--- src/rtl/seg7_scan_driver_if.sv ---
// seg7_scan_driver_if: digit data/strobe inputs and registered scan outputs of the 7-segment driver.
interface seg7_scan_driver_if #(
    parameter int NUM_DIGITS = 4
);
    logic [4*NUM_DIGITS-1:0] value;
    logic [NUM_DIGITS-1:0]   dp_in;
    logic                    load;
    logic                    blank;
    logic [NUM_DIGITS-1:0]   anodes;
    logic [6:0]              segments;
    logic                    dp;
    logic                    frame_done;
    modport master (output value, dp_in, load, blank, input anodes, segments, dp, frame_done);
    modport slave (input value, dp_in, load, blank, output anodes, segments, dp, frame_done);
endinterface

--- src/rtl/seg7_scan_driver.sv ---
// seg7_scan_driver: multiplexed 7-segment scan driver; new values take effect only at frame boundaries.
// Define SEG7_LEADING_ZERO_BLANK_EN to darken leading zero digits.
module seg7_scan_driver #(
    parameter int NUM_DIGITS  = 4,
    parameter int REFRESH_DIV = 100000
) (
    input logic               clk,
    input logic               reset,
    seg7_scan_driver_if.slave bus
);
    localparam int IW = NUM_DIGITS > 1 ? $clog2(NUM_DIGITS) : 1;
    localparam int W  = 5 * NUM_DIGITS;
    localparam logic [23:0]   PRESC_MAX = 24'(REFRESH_DIV - 1);
    localparam logic [IW-1:0] IDX_MAX   = IW'(NUM_DIGITS - 1);
    localparam logic [6:0] SEG [16] = '{
        7'b1000000, 7'b1111001, 7'b0100100, 7'b0110000,
        7'b0011001, 7'b0010010, 7'b0000010, 7'b1111000,
        7'b0000000, 7'b0010000, 7'b0001000, 7'b0000011,
        7'b1000110, 7'b0100001, 7'b0000110, 7'b0001110
    };
    logic [23:0]             presc_q, presc_d;
    logic [IW-1:0]           idx_q, idx_d;
    logic [W-1:0]            pend_q, pend_d, disp_q, disp_d;
    logic [NUM_DIGITS-1:0]   anodes_q, anodes_d, one_hot, supp, disp_dp;
    logic [4*NUM_DIGITS-1:0] disp_val;
    logic [6:0]              segments_q, segments_d;
    logic                    dp_q, dp_d, frame_done_q, frame_done_d;
    logic                    wrap, boundary;
    logic [3:0]              nib;
    // pending/display hold {dp bits, nibbles}
    assign {disp_dp, disp_val} = disp_q;
`ifdef SEG7_LEADING_ZERO_BLANK_EN
    logic zero_above;
    always_comb begin
        zero_above = 1'b1;
        supp = '0;
        for (int i = NUM_DIGITS - 1; i > 0; i--) begin
            zero_above = zero_above && disp_val[4*i +: 4] == 4'd0 && !disp_dp[i];
            supp[i] = zero_above;
        end
    end
`else
    assign supp = '0;
`endif
    always_comb begin
        wrap = presc_q == PRESC_MAX;
        boundary = wrap && idx_q == IDX_MAX;
        presc_d = wrap ? '0 : presc_q + 24'd1;
        idx_d = !wrap ? idx_q : (idx_q == IDX_MAX ? '0 : idx_q + 1'b1);
        pend_d = bus.load ? {bus.dp_in, bus.value} : pend_q;
        disp_d = boundary ? pend_q : disp_q;
        nib = disp_val[{idx_q, 2'b00} +: 4];
        one_hot = '0;
        one_hot[idx_q] = 1'b1;
        anodes_d = (bus.blank || supp[idx_q]) ? '1 : ~one_hot;
        segments_d = SEG[nib];
        dp_d = bus.blank || supp[idx_q] || !disp_dp[idx_q];
        frame_done_d = boundary;
    end
    always_ff @(posedge clk or posedge reset) begin
        if (reset) begin
            presc_q      <= '0;
            idx_q        <= '0;
            pend_q       <= '0;
            disp_q       <= '0;
            anodes_q     <= '1;
            segments_q   <= '1;
            dp_q         <= 1'b1;
            frame_done_q <= 1'b0;
        end else begin
            presc_q      <= presc_d;
            idx_q        <= idx_d;
            pend_q       <= pend_d;
            disp_q       <= disp_d;
            anodes_q     <= anodes_d;
            segments_q   <= segments_d;
            dp_q         <= dp_d;
            frame_done_q <= frame_done_d;
        end
    end
    assign bus.anodes     = anodes_q;
    assign bus.segments   = segments_q;
    assign bus.dp         = dp_q;
    assign bus.frame_done = frame_done_q;
endmodule

--- src/flat_wrapper.sv ---
// flat-port wrapper written by rule: the top's interface ports become plain ports
module seg7_scan_driver_flat 
#(
    parameter int NUM_DIGITS  = 4,
    parameter int REFRESH_DIV = 100000
)
  (clk, reset, bus_value, bus_dp_in, bus_load, bus_blank, bus_anodes, bus_segments, bus_dp, bus_frame_done);
  seg7_scan_driver_if #(.NUM_DIGITS(NUM_DIGITS)) bus_i ();
  input logic clk;
  input logic reset;
  input wire logic [$bits(bus_i.value)-1:0] bus_value;
  input wire logic [$bits(bus_i.dp_in)-1:0] bus_dp_in;
  input wire logic [$bits(bus_i.load)-1:0] bus_load;
  input wire logic [$bits(bus_i.blank)-1:0] bus_blank;
  output wire logic [$bits(bus_i.anodes)-1:0] bus_anodes;
  output wire logic [$bits(bus_i.segments)-1:0] bus_segments;
  output wire logic [$bits(bus_i.dp)-1:0] bus_dp;
  output wire logic [$bits(bus_i.frame_done)-1:0] bus_frame_done;
  assign bus_i.value = bus_value;
  assign bus_i.dp_in = bus_dp_in;
  assign bus_i.load = bus_load;
  assign bus_i.blank = bus_blank;
  assign bus_anodes = bus_i.anodes;
  assign bus_segments = bus_i.segments;
  assign bus_dp = bus_i.dp;
  assign bus_frame_done = bus_i.frame_done;
  seg7_scan_driver #(.NUM_DIGITS(NUM_DIGITS), .REFRESH_DIV(REFRESH_DIV)) u_core (.clk(clk), .reset(reset), .bus(bus_i));
endmodule
--- config.mk ---
export PLATFORM = asap7
export DESIGN_NAME = seg7_scan_driver_flat
export DESIGN_NICKNAME = d
export VERILOG_FILES = /design/src/rtl/seg7_scan_driver_if.sv /design/src/rtl/seg7_scan_driver.sv /design/src/flat_wrapper.sv
export SDC_FILE = /design/constraint.sdc
export NUM_CORES = 1
export LEC_CHECK = 0
export BUFFER_PORTS_ARGS = -buffer_cell BUFx2_ASAP7_75t_R
export CAP_MARGIN = 20
export CORE_MARGIN = 1
export CORE_UTILIZATION = 60
export CORNER = BC
export CTS_CLUSTER_SIZE = 40
export DETAILED_ROUTE_END_ITERATION = 10
export PLACE_DENSITY = 0.85
export SLEW_MARGIN = 20
export SYNTH_ARGS = -nofsm -noshare
export SYNTH_HDL_FRONTEND = slang
export SYNTH_SLANG_ARGS = --single-unit
--- constraint.sdc ---
# times in ps, capacitances in fF
create_clock -name clk -period 320 [get_ports clk]
set_input_delay 16 -clock clk [delete_from_list [all_inputs] [get_ports clk]]
set_output_delay 16 -clock clk [all_outputs]
set_load 5 [all_outputs]
Word-level counts from Yosys, hierarchy flattened
Memories as Yosys holds them, arrays and structs flattened. A register that Yosys moved wholly into a read port is not among the register bits.
Index checks and enable logic that the tools add are counted.
W data, S select, Z words.

cells by class
  multiplexer cells = 9
  bitwise gates (word level) = 2
  eq/ne operators = 2
  magnitude comparators = 2
  $add $sub $neg = 2
  shifts and indexed selects = 1
  multipliers = 0
  divide/modulo/power cells = 0
  reductions and logical operators = 5

operators with widths
  operator                 number
  $add A24 B1 Y24 const B  1
  $eq A24 B17 Y1 const B   1
  $mux W24                 1
  $shiftx A16 B5 Y4        1
  $not A4 Y5               1
  $bmux W1 S2              2
  $mux W4                  1
  $not A4 Y4               1
  $lt A2 B3 Y1 const B     1
  $mux W1                  3
  $add A2 B1 Y2 const B    1
  $demux W1 S2             1
  $eq A2 B2 Y1 const B     1
  $ge A2 B1 Y1 const B     1
  $logic_and A1 B1 Y1      2
  $logic_or A1 B1 Y1       2
  $mux W2                  1
  $logic_not A1 Y1         1

storage, ports and cells
  memories kept = 1
  output and inout port bits = 13
  input bits = 24
  register bits after elaboration = 72
  latch bits = 0
  bits in writable memories = 0
  logic and storage cells = 31
  ROM bits = 112

memory list
  memory           depth  width  rd ports  clocked after memory_dff  wr ports  RTL line                source
  (no name shown)  16     7      1         1                         0         seg7_scan_driver.sv:56  segments_d = SEG[nib];

Depth between registers and ports, before layout
Gate-level depths: netlist of run 1.

  depth after elaboration = 6
  gate-level depth with buffers = 7
  mapped depth without buffers = 5

Least setup slack after synthesis of run 1
Ideal clock, no wire load.

  path type = flip-flop to flip-flop
  from = reg u_core.presc_q[0]
  to = reg u_core.presc_q[21]
  data arrival time = 215.4 ps
  required time = 304.9 ps
  path slack = 89.5 ps
  stages on the path, launching flop included = 8
  buffers on the path = 2
  setup time = 15.1 ps
  clock period less this slack = 230.5 ps
  cell sequence = DFFASRHQNx1 -> OR5x1 -> BUFx6f -> OR4x1 -> BUFx6f -> OR4x1 -> OR3x1 -> AOI21x1

between the ends
  word-level cells in the longest chain between the ends = 2
  elaborated cells on any way between the ends = 3
  classes of those cells = 1 x add/sub; 1 x eq/ne; 1 x mux

RTL lines
  element                                            RTL line                                        source
  from (decl)                                        seg7_scan_driver.sv:21                          logic [23:0] presc_q, presc_d;
  from (signal assigned)                             seg7_scan_driver.sv:71                          presc_q <= presc_d;
  $add A24 B1 Y24 or $eq A24 B17 Y1 (tied branches)  seg7_scan_driver.sv:48, seg7_scan_driver.sv:46
  $mux W24 *                                         seg7_scan_driver.sv:48                          presc_d = wrap ? '0 : presc_q + 24'd1;
  named net u_core.presc_d[21]                       seg7_scan_driver.sv:21

Mark *: on every way through the listed nets, which the timed path passes. The rest lies on a longest branch.
A chain may end at the register's enable or synchronous reset.

Worst setup path after layout of run 1
Same ends and word-level chain as after synthesis.

==> flow_summary.yaml, run 1 <==
logic_synthesis:
  yosysWarnings: 1
  synth_fa_ha_area_share_pct: 0.2347
  synthSimpleGateAreaFrac_pct: 20.96
  synth_comb_area_leader: "simple AND/OR/NAND/NOR gates"
  synth_top_area_cell: "DFFASRHQNx1"
  syn_inst: 341
  avgSynthCellArea_um2: 0.1640
  ys_types: 32
  ys_seq_area_share_pct: 53.56
  synth_top_area_share_pct: 53.56
  async_reset_ff_share_pct: 100.0
  synth_compound_area_share_pct: 15.70
  synthFlopType: "DFFASRHQNx1"
  ys_ff_latch: 79
  yosys.area_share.xor_xnor_pct: 4.876
  syn_area_um2: 55.91
  yosys-top-cells-area: "DFFASRHQNx1 54%, AND2x2 5.5%, NAND2x1 4.7%"
power:
  power_uw: 533.3
  leakage_nw: 34.00
  ir_drop_mv: 2.424
  powerDensity_nw_per_um2: 7773
global_route:
  grt_pass1_vias: 3419
  grt_pass1_wl_um: 1514
  track_usage_pct: 8.382
  grt_overflow_total: 0
  grt_max_degree: 41
die:
  ios: 37
  start_util_pct: 61.56
  die_h_um: 11.65
  dieArea_um2: 135.8
  fp.dieW_um: 11.65
  core_area_um2: 90.83
  rows: 35
placed_design:
  dpl_cell_area_um2: 63.12
  port_buffers: 36
  gp_congestion: 0.5699
  place_hpwl_um: 606.4
clocking:
  cts_setup_buffers: 0
  cts_made_buffers: 9
  root_buffer: "BUFx2"
  insertion_delay_ps: 48
  cts_resized: 0
  clock_tree.buffer_depth: 2
  clkTransAtPathRegs_ps: 30
  cts.sinks: 79
  hold_buffers: 44
  h-tree-depth: 3
  cts_tree: "done"
timing:
  drv_slew: 0
  hold_violations: 0
  hold_slack_ps: 1.885
  min_period_ps: 257.6
  rsz0062_at_grt: "no"
  setup_tns_ps: 0
  fin_skew_ps: 5.369
  period_share_pct: 80.51
  tightestPinTransition_ps: 155.1
  slew_headroom_pct: 51.53
  finalSetupViolations: 0
  fmax_ghz: 3.882
worst_setup_path:
  setup.worst_path.start_class: "flip-flop"
  max_stage_delay_ps: 58
  crit_buf_inv: 0
  cp.arrival_ps: 291
  crit_fanout: 9
  path_delay_family: "simple AND/OR/NAND/NOR gates"
  slowest_stage: "DFFASRHQNx1"
  r2r_slack_ps: 62
  worstPathCellList: "OR5x1 -> OR4x1 -> OR4x1 -> OR3x1 -> AOI21x1"
  critPathRequiredTime_ps: 354
  path_class: "reg2reg"
  crit_path_frequent_cell: "OR4x1"
  end_kind: "flip-flop"
run_status:
  outcome: "completed"
route:
  postRouteWirelength_um: 879
  vias_per_cell: 6.138
  dr_total_vias: 3566
  wl_m2_um: 318
  drc: 0
  drtIter0Drc: 118
  routedWlPerCell_um: 1.513
  dr_wl_m3_um: 462
  m4_length_um: 76
  dr.pass1.iters: 3
  drtAntennaViolNets: 0
finish:
  fill_cells: 430
  drive_gt1_share_pct: 41.10
  final_nets: 530
  postLayoutCellArea_um2: 68.61
  antenna_cells: 0
  area_growth_pct: 22.71
  fin_util_pct: 75.54
job:
  maxCapViolations: 0
worst_hold_path:
  hold_class: "in2async"
routing by layer:
metal	up-vias	global-route usage [%]	share of wire [%]
M1	1391	-	-
M2	1990	19.03	36
M3	167	17.10	53
M4	18	2.365	8.6
M5	0	2.724	2.4
M6	0	0	0
M7	-	0	0
sequential cells by signal (all words and copies together) (netlist names):
name,flops
u_core.presc_q,24
u_core.pend_q,20
u_core.bus.anodes,4
u_core.bus.segments,7
u_core.bus.dp,1
u_core.idx_q,2
u_core.disp_q,20
u_core.bus.frame_done,1
worst register-to-register path, stage by stage (launching register included):
cell and delay, ps:
DFFASRHQNx1 58, OR5x1 56, OR4x1 52, OR4x1 40, OR3x1 28, AOI21x1 11
where the power goes:
group / leakage [nW] / switching, mW / internal [mW]
clock network: 1.07 / 0.138 / 0.0789
logic: 24.3 / 0.0301 / 0.0271
registers: 8.58 / 0.00875 / 0.251
total: 34.0 / 0.177 / 0.357
metrics by stage:
| step | setup WS (ps) | instances |
|---|---|---|
| 6_report | 62.38 | 581 |
| 2_1_floorplan | 83.82 | 419 |
| 4_1_cts | 63.10 | 573 |
| 3_5_place_dp | 69.52 | 513 |
| 5_1_grt | 54.13 | 581 |
| 3_3_place_gp | 74.26 | 513 |
kinds of logic (layout without fill, tap and decap cells):
logic type	after synthesis	in the layout
AOI/OAI and AO/OA	73	73
xor gates and xnor gates	17	17
adders and majority gates	1	1
buffers and inverters	44	136
DFF	79	79
other	1	79
and+or+nand+nor	126	126
synth_stat cells, drive strengths merged (7+ instances only):
| cell | instances |
|---|---|
| AND2 | 36 |
| AND3 | 10 |
| AND4 | 9 |
| AO21 | 9 |
| AOI21 | 21 |
| BUF | 17 |
| DFFASRHQN | 79 |
| INV | 27 |
| NAND2 | 30 |
| NOR2 | 8 |
| OA21 | 22 |
| OA211 | 7 |
| OR2 | 7 |
| OR3 | 13 |
| OR4 | 9 |
| XOR2 | 12 |
layout make-up:
| cell class | instances | area [µm²] | share of cell area (%) |
|---|---|---|---|
| clock buffers | 11 | 1.006 | 1.466 |
| clock inverters | 5 | 0.6998 | 1.020 |
| inverters | 27 | 1.196 | 1.742 |
| multi-input cells | 217 | 23.36 | 34.04 |
| flip-flops and latches | 79 | 29.95 | 43.65 |
| well taps | 70 | 2.041 | 2.975 |
| tie cells | 79 | 3.455 | 5.036 |
| repair buffers | 93 | 6.911 | 10.07 |
placed cells by master, fill, tap and decap left out, drive strengths merged:
| cell type | n |
|---|---|
| XNOR2 | 5 |
| AND3 | 10 |
| AO221 | 1 |
| BUF | 104 |
| OA21 | 22 |
| AO211 | 5 |
| XOR2 | 12 |
| OR3 | 13 |
| AOI211 | 2 |
| OR2 | 7 |
| OA211 | 7 |
| OR4 | 9 |
| OAI21 | 5 |
| AO21 | 9 |
| NAND2 | 30 |
| DFFASRHQN | 79 |
| NOR3 | 1 |
| AND2 | 36 |
| NOR2 | 8 |
| MAJ | 1 |
| OA221 | 1 |
| NAND3 | 1 |
| AOI21 | 21 |
| CKINVDC | 1 |
| INV | 31 |
| TIEHI | 79 |
| AND4 | 9 |
| OR5 | 2 |
worst paths after layout:
check                             startpoint                  to  cells after the start
setup / recovery           u_core.presc_q[0]  u_core.presc_q[21]                      5
hold / removal                         reset   u_core.presc_q[3]                      3
setup reg to reg           u_core.presc_q[0]  u_core.presc_q[21]                      5
hold reg to reg            u_core.pend_q[13]   u_core.disp_q[13]                      1
max in group asynchronous              reset   u_core.disp_q[18]                      4
min in group clk               bus_value[12]   u_core.pend_q[12]                      4
Power figures use the tool's default switching activity.
==> inputs of run 2 (changes only) <==
Settings changed: CORE_UTILIZATION 60 to 54, PLACE_DENSITY 0.85 to 0.81.
Clock period 320 ps to 232 ps, I/O delays scaled along.
==> flow_summary.yaml, run 2 (synthesis results as in run 1) <==
route:
  dr_total_vias: 3691
  drtIter0Drc: 122
  highest_layer: "M5"
  dr_wl_m3_um: 465
  drc: 0
  vias_per_cell: 6.051
  m4_length_um: 78
  postRouteWirelength_um: 920
  dr.pass1.iters: 4
  drtAntennaViolNets: 0
  wl_m2_um: 355
  routedWlPerCell_um: 1.508
finish:
  top_register: "u_core.presc_q"
  postLayoutCellArea_um2: 70.54
  layout_common_cells: "110 x BUFx2, 79 x DFFASRHQNx1, 79 x TIEHIx1"
  largest_reg_flops: 24
  final_nets: 555
  fin_cells: 610
  drive_gt1_share_pct: 43.84
  multi_input_area_um2: 23.36
  fill_cells: 484
  largest_registers: "u_core.presc_q: 24 flops, u_core.disp_q: 20 flops, u_core.pend_q: 20 flops"
  area_growth_pct: 26.15
  layout_commonest_cell: "BUFx2"
  register_area_um2: 29.95
  antenna_cells: 0
placed_design:
  dpl_cell_area_um2: 64.20
  port_buffers: 36
  place_hpwl_um: 631.1
  dp_cells: 528
  pre_cts_slack_ps: 14.97
  gp_congestion: 0.5697
worst_setup_path:
  reg2reg_to: "u_core.presc_q[21]"
  setup.worst_path.start_class: "flip-flop"
  path_class: "reg2reg"
  end_kind: "flip-flop"
  r2r_slack_ps: 9
  critPathRequiredTime_ps: 268
  cp.arrival_ps: 259
  crit_fanout: 7
  worstRegToRegCells: 5
  r2r_start: "u_core.presc_q[3]"
timing:
  finalSetupViolations: 0
  tightestPinTransition_ps: 116.8
  setup_tns_ps: 0
  fin_skew_ps: 4.249
  worst_slack_ps: 9.458
  hold_violations: 0
  hold_slack_ps: 2.901
  min_period_ps: 222.5
  period_share_pct: 95.92
  rsz0062_at_grt: "no"
  fmax_ghz: 4.494
  slew_headroom_pct: 63.50
  drv_slew: 0
global_route:
  grt_max_degree: 48
  grt_pass1_vias: 3518
  grt_pass1_wl_um: 1613
  grt_overflow_total: 0
  track_usage_pct: 8.144
die:
  rows: 37
  fp.dieW_um: 12.18
  start_util_pct: 55.43
  ios: 37
  die_h_um: 12.18
  dieArea_um2: 148.2
  core_area_um2: 100.9
power:
  powerDensity_nw_per_um2: 10640
  leakage_nw: 36.42
  ir_drop_mv: 4.559
worst_hold_path:
  hold_class: "in2async"
job:
  maxCapViolations: 0
clocking:
  clkTransAtPathRegs_ps: 28
  clock_tree.buffer_depth: 2
  h-tree-depth: 3
  cts_tree: "done"
  cts_made_buffers: 9
  cts.sinks: 79
  insertion_delay_ps: 48
  cts_resized: 0
  root_buffer: "BUFx2"
run_status:
  outcome: "completed"
## run 2: how the worst max path moves through the flow
stage                           endpoint                from  slack, ps  cells past startpoint
finish                u_core.presc_q[21]   u_core.presc_q[3]          9                      5
global route            u_core.disp_q[8]  u_core.presc_q[10]          2                      6
CTS                     u_core.disp_q[5]   u_core.presc_q[7]         10                      6
detailed placement    u_core.presc_q[21]   u_core.presc_q[3]         15                      5
global placement      u_core.presc_q[21]   u_core.presc_q[3]         16                      5
floorplan           u_core.bus.anodes[0]               reset        0.2                      1
## run 2: timing repair
| item | CTS | global route |
|---|---|---|
| endpoints found under the hold margin | 37 | 1 |
| hold buffers | 64 | 1 |
| setup buffers | 0 | 1 |
| endpoints found under the setup margin | 0 | 1 |
## run 2: metal layers
layer / global-route usage [%] / vias to the layer above
M1: - / 1441
M6: 0 / 0
M2: 18.87 / 2046
M7: 0 / -
M3: 16.14 / 185
M5: 2.515 / 0
M4: 2.700 / 19
## run 2: per-stage QoR
stage / utilization, % / power (mW)
floorplan: - / 0.4136
global placement: 63.64 / 0.4264
detailed placement: 63.64 / 0.4278
CTS: 69.76 / 0.7496
global route: 69.92 / 0.7760
finish: 69.92 / 0.7502
## run 2: worst max-delay path, cell delays in order, from the launching register on
cell and delay [ps]:
DFFASRHQNx1 51, OR5x1 39, OR4x1 43, OR4x1 39, OR3x1 28, AOI21x1 10
## run 2: layout make-up
| type | instances | area share (%) |
|---|---|---|
| Multi-Input combinational cell | 217 | 33.11 |
| Sequential cell | 79 | 42.46 |
| Clock buffer | 12 | 1.674 |
| Inverter | 27 | 1.695 |
| Timing Repair Buffer | 118 | 12.63 |
| Clock inverter | 4 | 0.4754 |
| Tap cell | 74 | 3.059 |
| Tie cell | 79 | 4.899 |
## run 2: power by group
group / switching [mW] / internal [mW] / leakage [nW]
Clock: 0.182 / 0.121 / 1.09
Combinational: 0.0445 / 0.0450 / 26.7
Sequential: 0.0120 / 0.346 / 8.58
Total: 0.239 / 0.512 / 36.4
==> inputs of run 3 (changes only) <==
Settings changed: REMOVE_ABC_BUFFERS from default to 1, SKIP_LAST_GASP from default to 1.
==> flow_summary.yaml, run 3 (synthesis results as in run 1) <==
clocking:
  root_buffer: "BUFx2"
  cts_made_buffers: 9
  cts.sinks: 79
  h-tree-depth: 3
  cts_tree: "done"
  clkTransAtPathRegs_ps: 28
  insertion_delay_ps: 47
  clock_tree.buffer_depth: 2
route:
  drtAntennaViolNets: 0
  dr_total_vias: 3605
  postRouteWirelength_um: 888
  drc: 0
  drtIter0Drc: 56
  routedWlPerCell_um: 1.461
  dr.pass1.iters: 4
  vias_per_cell: 5.929
finish:
  final_nets: 553
  drive_gt1_share_pct: 43.82
  largest_registers: "u_core.presc_q: 24 flops, u_core.disp_q: 20 flops, u_core.pend_q: 20 flops"
  area_growth_pct: 25.97
  layout_common_cells: "113 x BUFx2, 79 x DFFASRHQNx1, 79 x TIEHIx1"
  top_register: "u_core.presc_q"
  largest_reg_flops: 24
  fill_cells: 473
  fin_util_pct: 69.82
  layout_commonest_cell: "BUFx2"
  antenna_cells: 0
worst_hold_path:
  holdPathStages: 4
  hold_class: "in2reg"
  min_delay_worst_endpoint: "u_core.bus.dp"
  hold_start: "bus_blank"
global_route:
  grt_overflow_total: 0
  track_usage_pct: 7.857
  grt_max_degree: 41
  grt_pass1_wl_um: 1543
  grt_pass1_vias: 3565
timing:
  tightestPinTransition_ps: 94.08
  fmax_ghz: 4.423
  setup_tns_ps: 0
  slew_headroom_pct: 70.60
  worst_slack_ps: 5.930
  finalSetupViolations: 0
  drv_slew: 0
  period_share_pct: 97.44
  hold_violations: 0
  min_period_ps: 226.1
  fin_skew_ps: 4.240
  rsz0062_at_grt: "no"
placed_design:
  place_hpwl_um: 601.2
  port_buffers: 36
  gp_congestion: 0.5491
  pre_cts_slack_ps: 11.99
worst_setup_path:
  reg2reg_to: "u_core.disp_q[13]"
  r2r_start: "u_core.presc_q[7]"
  max_stage_delay_ps: 54
  r2r_slack_ps: 6
  crit_path_frequent_cell: "OR4x1"
  crit_fanout: 21
  cp.arrival_ps: 259
  setup.worst_path.start_class: "flip-flop"
  crit_start: "u_core.presc_q[7]"
  slowest_stage: "DFFASRHQNx1"
  path_class: "reg2reg"
  crit_buf_inv: 1
  worstRegToRegCells: 6
  end_kind: "flip-flop"
  critPathRequiredTime_ps: 265
  path_delay_family: "simple AND/OR/NAND/NOR gates"
  worstPathCellList: "OR4x1 -> OR4x1 -> OR5x1 -> BUFx3 -> AND2x2 -> AOI21x1"
die:
  fp.dieW_um: 12.18
  dieArea_um2: 148.2
  ios: 37
  rows: 37
  core_area_um2: 100.9
  die_h_um: 12.18
  start_util_pct: 55.43
run_status:
  outcome: "completed"
power:
  power_uw: 753.6
  leakage_nw: 36.12
  powerDensity_nw_per_um2: 10700
  ir_drop_mv: 5.010
job:
  maxCapViolations: 0
==> run 3: final cells by class <==
type | instances | area, µm² | share of cell area (%)
flip-flops and latches | 79 | 29.95 | 42.52
multi-input cells | 217 | 23.37 | 33.18
repair buffers | 116 | 8.777 | 12.46
tie cells | 79 | 3.455 | 4.906
well taps | 74 | 2.158 | 3.064
clock buffers | 14 | 1.385 | 1.966
inverters | 27 | 1.196 | 1.697
clock inverters | 2 | 0.1458 | 0.2070
==> run 3: metrics by stage <==
step	instances	hold WS (ps)	area (µm²)
2_1_floorplan	402	12.91	57.94
3_3_place_gp	526	27.55	64.08
3_5_place_dp	526	27.70	64.08
4_1_cts	608	2.549	70.42
5_1_grt	608	1.155	70.44
6_report	608	4.305	70.44
==> run 3: timing repair <==
item | CTS | global route
setup buffers | 0 | 0
setup endpoints to repair | 0 | 1
endpoints found under the hold margin | 46 | 0
resized for setup | 0 | 1
hold buffers | 66 | 0
==> run 3: worst reg2reg max path: cells and delay by family (launching register included) <==
kind | cells | stage delay, ps
AO/OA/AOI/OAI | 1 | 9
buffers and inverters | 1 | 23
flip-flops | 1 | 54
AND/OR/NAND/NOR | 4 | 126
==> run 3: power by group <==
| part | switching, mW | total (mW) | internal [mW] |
|---|---|---|---|
| registers | 0.0119 | 0.357 | 0.346 |
| logic | 0.0443 | 0.0900 | 0.0457 |
| clock network | 0.171 | 0.306 | 0.135 |
| total | 0.227 | 0.754 | 0.526 |
==> run 3: worst max-delay path by stage <==
stage / to / depth (start not counted)
6_report: u_core.disp_q[13] / 6
5_1_grt: u_core.disp_q[9] / 6
4_1_cts: u_core.presc_q[21] / 5
3_5_place_dp: u_core.presc_q[21] / 5
3_3_place_gp: u_core.presc_q[21] / 5
2_1_floorplan: u_core.bus.segments[0] / 5
==> run 3: layer usage <==
metal  routed length, µm  GRT usage, %  share of wire [%]  up-vias
M1                     -             -                  -     1437
M6                     0             0                  0        0
M7                     0             0                  0        -
M5                    26         2.847                2.9        0
M2                   321         16.77                 36     1976
M3                   460         16.49                 52      165
M4                    80         2.486                9.0       27
